$ cat src/rtl/weight_pkg.sv
// Shared constants and FSM encoding for the weight register-file loader.
package weight_pkg;

    localparam int DATA_W       = 8;
    localparam int KERNEL_SIZE  = 25;
    localparam int NUM_BANKS    = 2;
    localparam int ADDR_W       = 6;
    localparam int WEIGHT_COUNT = KERNEL_SIZE * NUM_BANKS;

    typedef enum logic [1:0] {
        IDLE,
        LOAD,
        FLUSH,
        DONE
    } state_t;

endpackage

$ cat src/rtl/weight_loader.sv
// Streams weight bytes into the 2x25 weight register file and tracks which banks hold a complete kernel.
module weight_loader
    import weight_pkg::*;
(
    input  logic                 clk,
    input  logic                 rst_n,
    input  logic                 start,
    input  logic                 load_all,
    input  logic                 bank_sel,
    input  logic                 abort,
    input  logic                 s_valid,
    input  logic [DATA_W-1:0]    s_data,
    output logic                 s_ready,
    output logic                 wr_en,
    output logic [ADDR_W-1:0]    wr_addr,
    output logic [DATA_W-1:0]    wr_data,
    output logic                 busy,
    output logic                 done,
    output logic                 err_start,
    output logic [NUM_BANKS-1:0] bank_ready
);

    localparam logic [ADDR_W-1:0] KERNEL_A = ADDR_W'(KERNEL_SIZE);
    localparam logic [ADDR_W-1:0] LAST_A   = ADDR_W'(WEIGHT_COUNT - 1);

    state_t                state;
    state_t                state_next;
    logic [ADDR_W-1:0]     addr;
    logic [ADDR_W-1:0]     end_addr;
    logic [ADDR_W-1:0]     base_addr;
    logic [ADDR_W-1:0]     start_end;
    logic [NUM_BANKS-1:0]  load_mask;
    logic [NUM_BANKS-1:0]  start_mask;
    logic                  start_ok;
    logic                  accept;
    logic                  last_beat;

    assign s_ready = (state == LOAD);
    assign busy    = (state != IDLE);
    assign done    = (state == DONE);

    // Abort outranks both a start in IDLE and a beat offered in the same cycle.
    always_comb begin
        state_next = state;
        start_ok   = 1'b0;
        accept     = 1'b0;
        last_beat  = 1'b0;
        base_addr  = load_all ? '0 : ADDR_W'(bank_sel) * KERNEL_A;
        start_end  = load_all ? LAST_A : base_addr + KERNEL_A - ADDR_W'(1);
        start_mask = load_all ? '1 : NUM_BANKS'(1) << bank_sel;
        unique case (state)
            IDLE: begin
                if (start && !abort) begin
                    start_ok   = 1'b1;
                    state_next = LOAD;
                end
            end
            LOAD: begin
                if (abort) begin
                    state_next = IDLE;
                end else if (s_valid) begin
                    accept    = 1'b1;
                    last_beat = (addr == end_addr);
                    if (last_beat) state_next = FLUSH;
                end
            end
            FLUSH:   state_next = DONE;
            DONE:    state_next = IDLE;
            default: state_next = IDLE;
        endcase
    end

    always_ff @(posedge clk or negedge rst_n) begin
        if (!rst_n) begin
            state      <= IDLE;
            addr       <= '0;
            end_addr   <= '0;
            load_mask  <= '0;
            wr_en      <= 1'b0;
            wr_addr    <= '0;
            wr_data    <= '0;
            err_start  <= 1'b0;
            bank_ready <= '0;
        end else begin
            state     <= state_next;
            wr_en     <= accept;
            err_start <= start && (state != IDLE);
            if (accept) begin
                wr_addr <= addr;
                wr_data <= s_data;
                if (!last_beat) addr <= addr + ADDR_W'(1);
            end
            if (start_ok) begin
                addr       <= base_addr;
                end_addr   <= start_end;
                load_mask  <= start_mask;
                bank_ready <= bank_ready & ~start_mask;
            end
            // Flags rise entering DONE, one cycle after the final write lands.
            if (state == FLUSH) bank_ready <= bank_ready | load_mask;
        end
    end

endmodule

$ cat config.mk
export PLATFORM = ihp-sg13g2
export DESIGN_NAME = weight_loader
export DESIGN_NICKNAME = d
export VERILOG_FILES = /design/src/rtl/weight_pkg.sv /design/src/rtl/weight_loader.sv
export SDC_FILE = /design/constraint.sdc
export NUM_CORES = 1
export LEC_CHECK = 0
export BUFFER_PORTS_ARGS = -buffer_cell sg13g2_buf_1
export CAP_MARGIN = 20
export CORE_MARGIN = 20
export CORE_UTILIZATION = 50
export CTS_BUF_LIST = sg13g2_buf_8
export DETAILED_ROUTE_END_ITERATION = 10
export PLACE_DENSITY_LB_ADDON = 0.2
export SLEW_MARGIN = 20
export SYNTH_ARGS = -nofsm -noshare
export SYNTH_HDL_FRONTEND = slang
export SYNTH_SLANG_ARGS = --single-unit
$ cat constraint.sdc
create_clock -name clk -period 1.1 [get_ports clk]
set_input_delay 0.165 -clock clk [delete_from_list [all_inputs] [get_ports clk]]
set_output_delay 0.165 -clock clk [all_outputs]
set_load 0.01 [all_outputs]
==> impl_metrics.env, run 1 <==
export IMPL_status="complete, no violations"
export IMPL_cellPowerDensity_mw_per_mm2=1150
export IMPL_grt_pass1_vias=1036
export IMPL_yosysWarningCount=1
export IMPL_drive_gt1_share_pct=8.24
export IMPL_io_buffers=35
export IMPL_clkSinkCount=30
export IMPL_insertion_delay_ps=170
export IMPL_diodes=0
export IMPL_required_ps=1130
export IMPL_clkSlewWorstSetupHoldPaths_ps=20
export IMPL_synth_cells=114
export IMPL_rows=17
export IMPL_timing_rr_start="addr[0]"
export IMPL_cts_made_buffers=9
export IMPL_fanout_violations=0
export IMPL_initial_core_util_pct=54.0
export IMPL_path_class="flop to flop"
export IMPL_cts_resized=0
export IMPL_synth_top_area_share_pct=61.2
export IMPL_route_metal4_wl_um=78
export IMPL_synth_top_flop_cell="dfrbpq_1"
export IMPL_cts_htree_levels=3
export IMPL_wire_per_inst_um=24.4
export IMPL_cts_setup_buffers=0
export IMPL_worst_path_max_fanout=7
export IMPL_postRouteAntennaNets=0
export IMPL_fin_nets=185
export IMPL_mostFrequentLayoutCells="buf_1, dfrbpq_1, mux2_1"
export IMPL_placed_cells=159
export IMPL_cts_tree="built"
export IMPL_vias_per_cell=5.74
export IMPL_r2r_slack_ps=80
export IMPL_layout_commonest_cell="buf_1"
export IMPL_post_place_ws_ps=68.7
export IMPL_syn2layout_area_growth_pct=22.3
export IMPL_hold_class="input port to flop"
export IMPL_min_period_ps=1020
export IMPL_cts_hold_buffers_added=0
export IMPL_dp_hpwl_mm=3.34
export IMPL_ios=36
export IMPL_die_area_mm2=0.0119
export IMPL_startpoint="addr[0]"
export IMPL_die_h_um=109
export IMPL_slew_headroom_pct=89.9
export IMPL_hold_ws_ps=161
export IMPL_vdd_ir_drop_max_mv=6.76
export IMPL_finalHoldViolCount=0
export IMPL_worstRegToRegCells=4
export IMPL_finalWorstSetupSlack_ps=77.1
export IMPL_grt_max_degree=9
export IMPL_gp_congestion=0.494
export IMPL_synth_seq_cells=30
export IMPL_syn_area_per_cell_um2=21.1
export IMPL_wl_metal3_mm=1.76
export IMPL_drc_errors=0
export IMPL_wl_metal2_mm=2.31
export IMPL_synth_area_leaders="dfrbpq_1, mux2_1, o21ai_1"
export IMPL_synth_top_area_cell="dfrbpq_1"
export IMPL_max_cap_violations=0
export IMPL_finalClockSkew_ps=1.82
export IMPL_rsz0062_at_grt="no"
export IMPL_crit_end="addr[5]"
export IMPL_synth_area_mm2=0.00240
export IMPL_setup_tns_ps=0
export IMPL_n_fill_cell=231
export IMPL_multi_input_area_um2=851
export IMPL_die_w_um=109
export IMPL_timing_final_crit_share_pct=93.0
export IMPL_drv_slew=0
export IMPL_end_kind="flop"
export IMPL_drt_initial_drc_count=72
export IMPL_worst_pin_slew_ps=253
export IMPL_cts_root_buffer="buf_8"
export IMPL_antenna_found_initial=0
export IMPL_num_tap_cells=0
export IMPL_ys_types=27
export IMPL_wl_mm=4.14
export IMPL_ys_seq_area_share_pct=61.2
export IMPL_gr_usage_all_layers_pct=5.40
export IMPL_cp_start_kind="flop"
export IMPL_seq_area_mm2=0.00147
export IMPL_grt_pass1_wl_mm=6.93
export IMPL_fmax_mhz=978
export IMPL_p_leak_nw=110
export IMPL_cts_buffer_depth=2
export IMPL_dr_total_vias=975
export IMPL_grt_overflow_total=0
export IMPL_coreArea_mm2=0.00444
export IMPL_drtPass1Iterations=4
export IMPL_syn_nets=129
export IMPL_cp_arrival_ps=1050
export IMPL_final_cells=170
export IMPL_min_from="start"
export IMPL_r2r_end="addr[5]"
export IMPL_finalSetupViolations=0
export IMPL_final_util_pct=66.1
-- logic make-up after synthesis --
group,synth area share [%]
buffers and inverters,3.33
xor gates and xnor gates,2.42
muxes,9.83
and+or+nand+nor,14.7
DFF,61.2
AOI/OAI and AO/OA,8.54
-- power by group --
| group | internal, mW | switching [mW] |
|---|---|---|
| sequential | 1.85 | 0.116 |
| combinational | 0.252 | 0.242 |
| clock | 0.603 | 0.298 |
| total | 2.71 | 0.657 |
-- state kept, by name (all words and copies together) (netlist names) --
signal,flops
load_mask,1
wr_addr,6
end_addr,3
err_start,1
addr,6
wr_en,1
bank_ready,2
wr_data,8
state,2
-- worst min path at each step --
stage,to,slack (ps),cells after the start
after floorplan,addr[0],260,0
after CTS,err_start,160,2
final,err_start,160,2
after global placement,bank_ready[0],270,2
after detailed placement,bank_ready[0],280,2
after global routing,err_start,160,2
-- metal layers --
layer	up-vias	part of all wire (%)	global-route usage (%)
Metal2	429	56	13.9
Metal4	0	1.9	0
Metal5	-	0	0
Metal3	17	42	8.42
Metal1	529	-	-
-- synth_stat cells, types with 2 or more instances --
master / number
nand2_1: 7
nand2b_2: 2
nand3_1: 2
and2_1: 4
dfrbpq_1: 30
nor3_1: 2
nor2b_1: 5
or2_1: 3
nand4_1: 2
a21oi_1: 6
mux2_1: 13
xnor2_1: 2
xor2_1: 2
inv_1: 9
a22oi_1: 2
nor2_1: 3
o21ai_1: 7
a21o_1: 4
-- critical path, stage by stage (launching register included) --
cell and delay [ps]:
dfrbpq_1 240, nand2_1 110, nor4_2 260, nand4_1 180, a22oi_1 100
-- per-stage QoR --
stage / cell area [um^2] / total power [mW]
after global routing: 2940 / 3.53
final: 2940 / 3.37
after global placement: 2710 / 2.47
after floorplan: 2400 / 2.26
after detailed placement: 2710 / 2.49
after CTS: 2940 / 3.41
-- cell type report --
type	instances	share of cell area [%]
Sequential cell	30	50.1
Clock inverter	2	0.371
Clock buffer	9	7.23
Multi-Input combinational cell	73	29.0
Timing Repair Buffer	47	11.7
Inverter	9	1.67
(Power assumes the default switching activity.)
==> run 2: changes to the inputs <==
- CORE_UTILIZATION: 50 -> 40
==> run 2 against run 1 <==
Compared with the run above: largest power group unchanged; first-iteration DRC count grew 5.6%; largest cell class unchanged; register-to-register slack improved by 50 ps; wire length is 6.8% higher; combinational power grew 1%; global-route usage decreased by 0.49 points.
==> impl_metrics.env, run 2 (synthesized netlist as in run 1, its figures left out) <==
export IMPL_vias_per_cell=5.86
export IMPL_path_class="flop to flop"
export IMPL_wl_mm=4.42
export IMPL_gp_congestion=0.492
export IMPL_clkSlewWorstSetupHoldPaths_ps=30
export IMPL_postRouteAntennaNets=0
export IMPL_syn2layout_area_growth_pct=24.3
export IMPL_cp_start_kind="flop"
export IMPL_initial_core_util_pct=43.2
export IMPL_placed_area_mm2=0.00275
export IMPL_min_period_ps=973
export IMPL_layout_commonest_cell="buf_1"
export IMPL_rows=19
export IMPL_cellPowerDensity_mw_per_mm2=1140
export IMPL_required_ps=1140
export IMPL_grt_overflow_total=0
export IMPL_antenna_found_initial=0
export IMPL_worst_path_max_fanout=7
export IMPL_drt_initial_drc_count=76
export IMPL_placed_cells=160
export IMPL_p_leak_nw=177
export IMPL_final_cells=172
export IMPL_fanout_violations=0
export IMPL_design_power_total_mw=3.40
export IMPL_path_delay_family="simple AND/OR/NAND/NOR gates"
export IMPL_gr_usage_all_layers_pct=4.90
export IMPL_finalSetupViolations=0
export IMPL_coreArea_mm2=0.00555
export IMPL_grt_pass1_vias=1072
export IMPL_finalClockSkew_ps=2.63
export IMPL_dr_total_vias=1008
export IMPL_clkSinkCount=30
export IMPL_drive_gt1_share_pct=9.30
export IMPL_critPathSlowestCell="nor4_2"
export IMPL_drtPass1Iterations=4
export IMPL_insertion_delay_ps=170
export IMPL_wire_per_inst_um=25.7
export IMPL_mostFrequentLayoutCells="buf_1, dfrbpq_1, mux2_1"
export IMPL_stdcell_area_mm2=0.00298
export IMPL_die_h_um=117
export IMPL_drc_errors=0
export IMPL_cp_arrival_ps=1010
export IMPL_finalWorstSetupSlack_ps=127
export IMPL_post_place_ws_ps=72.3
export IMPL_die_area_mm2=0.0138
export IMPL_status="complete, no violations"
export IMPL_max_stage_delay_ps=250
export IMPL_cts_root_buffer="buf_8"
export IMPL_crit_chain="nand2_1 > nor4_2 > buf_1 > a21o_1 > a22oi_1"
export IMPL_drv_slew=0
export IMPL_largest_reg_flops=8
export IMPL_crit_buf_inv=1
export IMPL_cts_made_buffers=9
export IMPL_final_util_pct=53.7
export IMPL_grt_pass1_wl_mm=7.14
export IMPL_finalHoldViolCount=0
export IMPL_hold_class="input port to flop"
export IMPL_num_tap_cells=0
export IMPL_setup_tns_ps=0
export IMPL_fmax_mhz=1030
export IMPL_max_cap_violations=0
export IMPL_die_w_um=117
export IMPL_rsz0062_at_grt="no"
export IMPL_slew_headroom_pct=90.6
export IMPL_grt_max_degree=9
export IMPL_hold_ws_ps=155
export IMPL_cts_tree="built"
export IMPL_regMostFlops="wr_data"
export IMPL_reg_largest_list="wr_data (8), addr (6), wr_addr (6)"
export IMPL_end_kind="flop"
export IMPL_vdd_ir_drop_max_mv=4.22
export IMPL_cts_buffer_depth=2
export IMPL_dp_hpwl_mm=3.49
export IMPL_diodes=0
export IMPL_cts_htree_levels=3
export IMPL_io_buffers=35
export IMPL_timing_final_crit_share_pct=88.5
export IMPL_ios=36
export IMPL_worst_pin_slew_ps=235
export IMPL_fin_nets=187
## run 2: worst register-to-register path, stage by stage (launching register included)
cell and delay (ps):
dfrbpq_2 220, nand2_1 100, nor4_2 250, buf_1 120, a21o_1 100, a22oi_1 60
## run 2: what timing repair did
action	4_1_cts	5_1_grt
setup endpoints to repair	0	1
hold buffers	0	0
resized for setup	0	1
setup buffers	0	1
## run 2: layout make-up
class                   count  area [um^2]
inverters                   9         49.0
clock buffers               9          212
fillers                   316         2570
flip-flops and latches     30         1470
multi-input cells          73          851
repair buffers             49          388
clock inverters             2         10.9
## run 2: final timing paths
path / slack (ps) / endpoint / cells past startpoint / from
max in group asynchronous: 530 / bank_ready[1] / 2 / rst_n
hold / removal: 150 / err_start / 2 / start
setup / recovery: 130 / addr[5] / 5 / addr[0]
hold reg to reg: 280 / bank_ready[0] / 2 / bank_ready[0]
min in group asynchronous: 280 / end_addr[3] / 1 / rst_n
setup reg to reg: 130 / addr[5] / 5 / addr[0]
## run 2: power breakdown
part | internal, mW | total (mW) | switching (mW)
Combinational | 0.259 | 0.501 | 0.241
Sequential | 1.86 | 1.98 | 0.120
Clock | 0.604 | 0.921 | 0.317
## run 2: metal layers
layer   track usage [%]  vias to the layer above  wire length (um)
Metal1                -                      539                 -
Metal2             13.2                      455              2440
Metal3             7.16                       14              1900
Metal4                0                        0                85
Metal5                0                        -                 0
==> run 3: changes to the inputs <==
- ABC_AREA: default -> 1
- BUFFER_PORTS_ARGS: -buffer_cell sg13g2_buf_1 -> default
- DONT_BUFFER_PORTS: default -> 1
- clock period: 1.1 -> 0.8 ns (I/O delays scaled with it)
==> run 3 against run 2 <==
Compared with the run above: die area up 2.8%; synthesized cell count is 25% higher; sequential share of layout area fell by 2.6 points; largest power group unchanged; clock skew about the same; worst hold slack got worse by 100 ps; via count grew 9.4%; worst setup slack worse by 260 ps; clock power grew 40%; sequential power rose by 62%; the run now ends with negative setup slack unresolved; final cell count rose by 17%.
==> impl_metrics.env, run 3 <==
export IMPL_ios=36
export IMPL_grt_pass1_wl_mm=7.16
export IMPL_grt_pass1_vias=1135
export IMPL_synth_top_flop_cell="dfrbpq_1"
export IMPL_io_buffers=0
export IMPL_coreArea_mm2=0.00595
export IMPL_finalHoldViolCount=0
export IMPL_syn2layout_area_growth_pct=26.9
export IMPL_diodes=0
export IMPL_ys_types=20
export IMPL_clkSinkCount=30
export IMPL_drt_initial_drc_count=82
export IMPL_vias_per_cell=5.46
export IMPL_min_period_ps=929
export IMPL_hold_ws_ps=52.2
export IMPL_crit_end="state[0]"
export IMPL_drc_errors=0
export IMPL_path_class="flop to flop"
export IMPL_layout_commonest_cell="buf_1"
export IMPL_fanout_violations=0
export IMPL_worst_pin_slew_ps=158
export IMPL_num_tap_cells=0
export IMPL_p_seq_share_pct=55.3
export IMPL_reg_largest_list="wr_data (8), addr (6), wr_addr (6)"
export IMPL_power_switching_mw=1.42
export IMPL_syn_nets=158
export IMPL_finalWorstSetupSlack_ps=-129
export IMPL_dp_hpwl_mm=3.39
export IMPL_synth_seq_cells=30
export IMPL_die_w_um=119
export IMPL_required_ps=840
export IMPL_synth_cells=143
export IMPL_vdd_ir_drop_max_mv=12.3
export IMPL_rsz0062_at_grt="yes"
export IMPL_cp_arrival_ps=970
export IMPL_r2r_slack_ps=-130
export IMPL_largest_reg_flops=8
export IMPL_p_leak_nw=193
export IMPL_fmax_mhz=1080
export IMPL_cp_start_kind="flop"
export IMPL_status="finished, violations left"
export IMPL_ys_top_cells_by_count="nand2_1, dfrbpq_1, inv_1, nand3_1, o21ai_1"
export IMPL_n_fill_cell=335
export IMPL_dr_total_vias=1103
export IMPL_cts_htree_levels=3
export IMPL_seq_area_mm2=0.00148
export IMPL_final_cells=202
export IMPL_synth_top_area_cell="dfrbpq_1"
export IMPL_startpoint="end_addr[3]"
export IMPL_synth_area_leaders="dfrbpq_1, nand2_1, mux2_1"
export IMPL_timing_final_crit_share_pct=116
export IMPL_violations="negative setup slack"
export IMPL_max_cap_violations=0
export IMPL_worstRegToRegCells=7
export IMPL_design_power_total_mw=5.81
export IMPL_clockPowerShare_pct=22.2
export IMPL_cts_buffer_depth=2
export IMPL_cts_tree="built"
export IMPL_r2r_end="state[0]"
export IMPL_mostFrequentLayoutCells="buf_1, dfrbpq_1, nand2_1"
export IMPL_placed_cells=174
export IMPL_cts_made_buffers=9
export IMPL_timing_rr_start="end_addr[3]"
export IMPL_setup_tns_ps=-2090
export IMPL_wire_per_inst_um=23.6
export IMPL_fin_nets=212
export IMPL_insertion_delay_ps=170
export IMPL_finalSetupViolations=27
export IMPL_synth_most_common_cell="nand2_1"
export IMPL_yosysWarningCount=1
export IMPL_post_place_ws_ps=-133
export IMPL_synth_top_area_share_pct=58.7
export IMPL_ys_seq_area_share_pct=58.7
export IMPL_syn_area_per_cell_um2=17.5
export IMPL_slew_headroom_pct=93.7
export IMPL_drtPass1Iterations=4
export IMPL_gr_usage_all_layers_pct=4.81
export IMPL_end_kind="flop"
export IMPL_grt_overflow_total=0
export IMPL_worst_path_max_fanout=2
export IMPL_postRouteAntennaNets=0
export IMPL_p_sw_share_pct=24.4
export IMPL_finalClockSkew_ps=2.99
export IMPL_drv_slew=0
export IMPL_rows=20
export IMPL_cellPowerDensity_mw_per_mm2=1830
export IMPL_hold_class="input port to async pin"
export IMPL_cell_internal_pwr_mw=4.39
export IMPL_drive_gt1_share_pct=27.2
export IMPL_wl_mm=4.77
export IMPL_regMostFlops="wr_data"
export IMPL_multi_input_area_um2=931
export IMPL_die_area_mm2=0.0142
export IMPL_cts_root_buffer="buf_8"
export IMPL_initial_core_util_pct=42.0
export IMPL_combPwrFrac_pct=22.4
export IMPL_antenna_found_initial=0
export IMPL_gp_congestion=0.507
export IMPL_die_h_um=119
export IMPL_grt_max_degree=31
export IMPL_synth_area_mm2=0.00250
export IMPL_clkSlewWorstSetupHoldPaths_ps=30
## run 3: cell types whose count changed after synthesis, sizes merged, moves of 2 or more
cell | before | now
nand2 | 7 | 33
nand3 | 2 | 13
inv | 9 | 19
a21o | 4 | 0
and2 | 4 | 0
mux2 | 13 | 9
nor2 | 4 | 8
o21ai | 7 | 10
or2 | 3 | 0
a22oi | 2 | 0
buf | 2 | 4
## run 3: cell families after synthesis
| logic type | synth area share, % |
|---|---|
| flops | 58.7 |
| mux | 6.53 |
| simple gates | 21.1 |
| xor+xnor | 1.16 |
| buf+inv | 6.67 |
| compound gates | 5.80 |
## run 3: layer usage
| metal | wire [um] | share of wire [%] | track usage (%) |
|---|---|---|---|
| Metal3 | 2000 | 42 | 7.16 |
| Metal4 | 252 | 5.3 | 0 |
| Metal5 | 0 | 0 | 0 |
| Metal2 | 2520 | 53 | 12.8 |
## run 3: worst max-delay path: stages, from the launching register on
cell and delay, ps:
dfrbpq_2 180, xor2_1 110, nor2b_2 60, buf_1 80
nand4_1 130, nand2_1 90, buf_1 80, nand3_1 60
## run 3: worst min-delay path by stage
stage,start,to,slack (ps),cells past startpoint
finish,rst_n,wr_addr[4],50,0
global route,rst_n,wr_addr[4],40,0
CTS,rst_n,wr_addr[4],60,0
detailed placement,rst_n,wr_addr[4],240,0
global placement,rst_n,addr[4],230,0
floorplan,rst_n,addr[0],220,0
## run 3: layout make-up
cell class	count	share of cell area [%]
clock buffers	9	6.69
clock inverters	7	1.20
inverters	19	3.83
multi-input cells	90	29.3
flip-flops and latches	30	46.7
repair buffers	47	12.3
## run 3: metrics by stage
stage / instance area, um^2 / util (%)
after floorplan: 2530 / -
after global placement: 2730 / 45.9
after detailed placement: 2730 / 45.9
after CTS: 3100 / 52.1
after global routing: 3180 / 53.4
final: 3180 / 53.4
## run 3: what timing repair did
| item | CTS | global route |
|---|---|---|
| setup buffers | 11 | 7 |
| pin swaps | 7 | 9 |
| resized for setup | 11 | 18 |
| hold buffers | 0 | 0 |
| setup endpoints to repair | 25 | 29 |
## run 3: power groups by stage
stage | Sequential [mW] | Combinational (mW) | Clock [mW]
floorplan | 3.14 | 0.734 | 0
global placement | 3.22 | 1.04 | 0
detailed placement | 3.23 | 1.07 | 0
CTS | 3.22 | 1.20 | 1.33
global route | 3.27 | 1.45 | 1.39
finish | 3.21 | 1.30 | 1.29
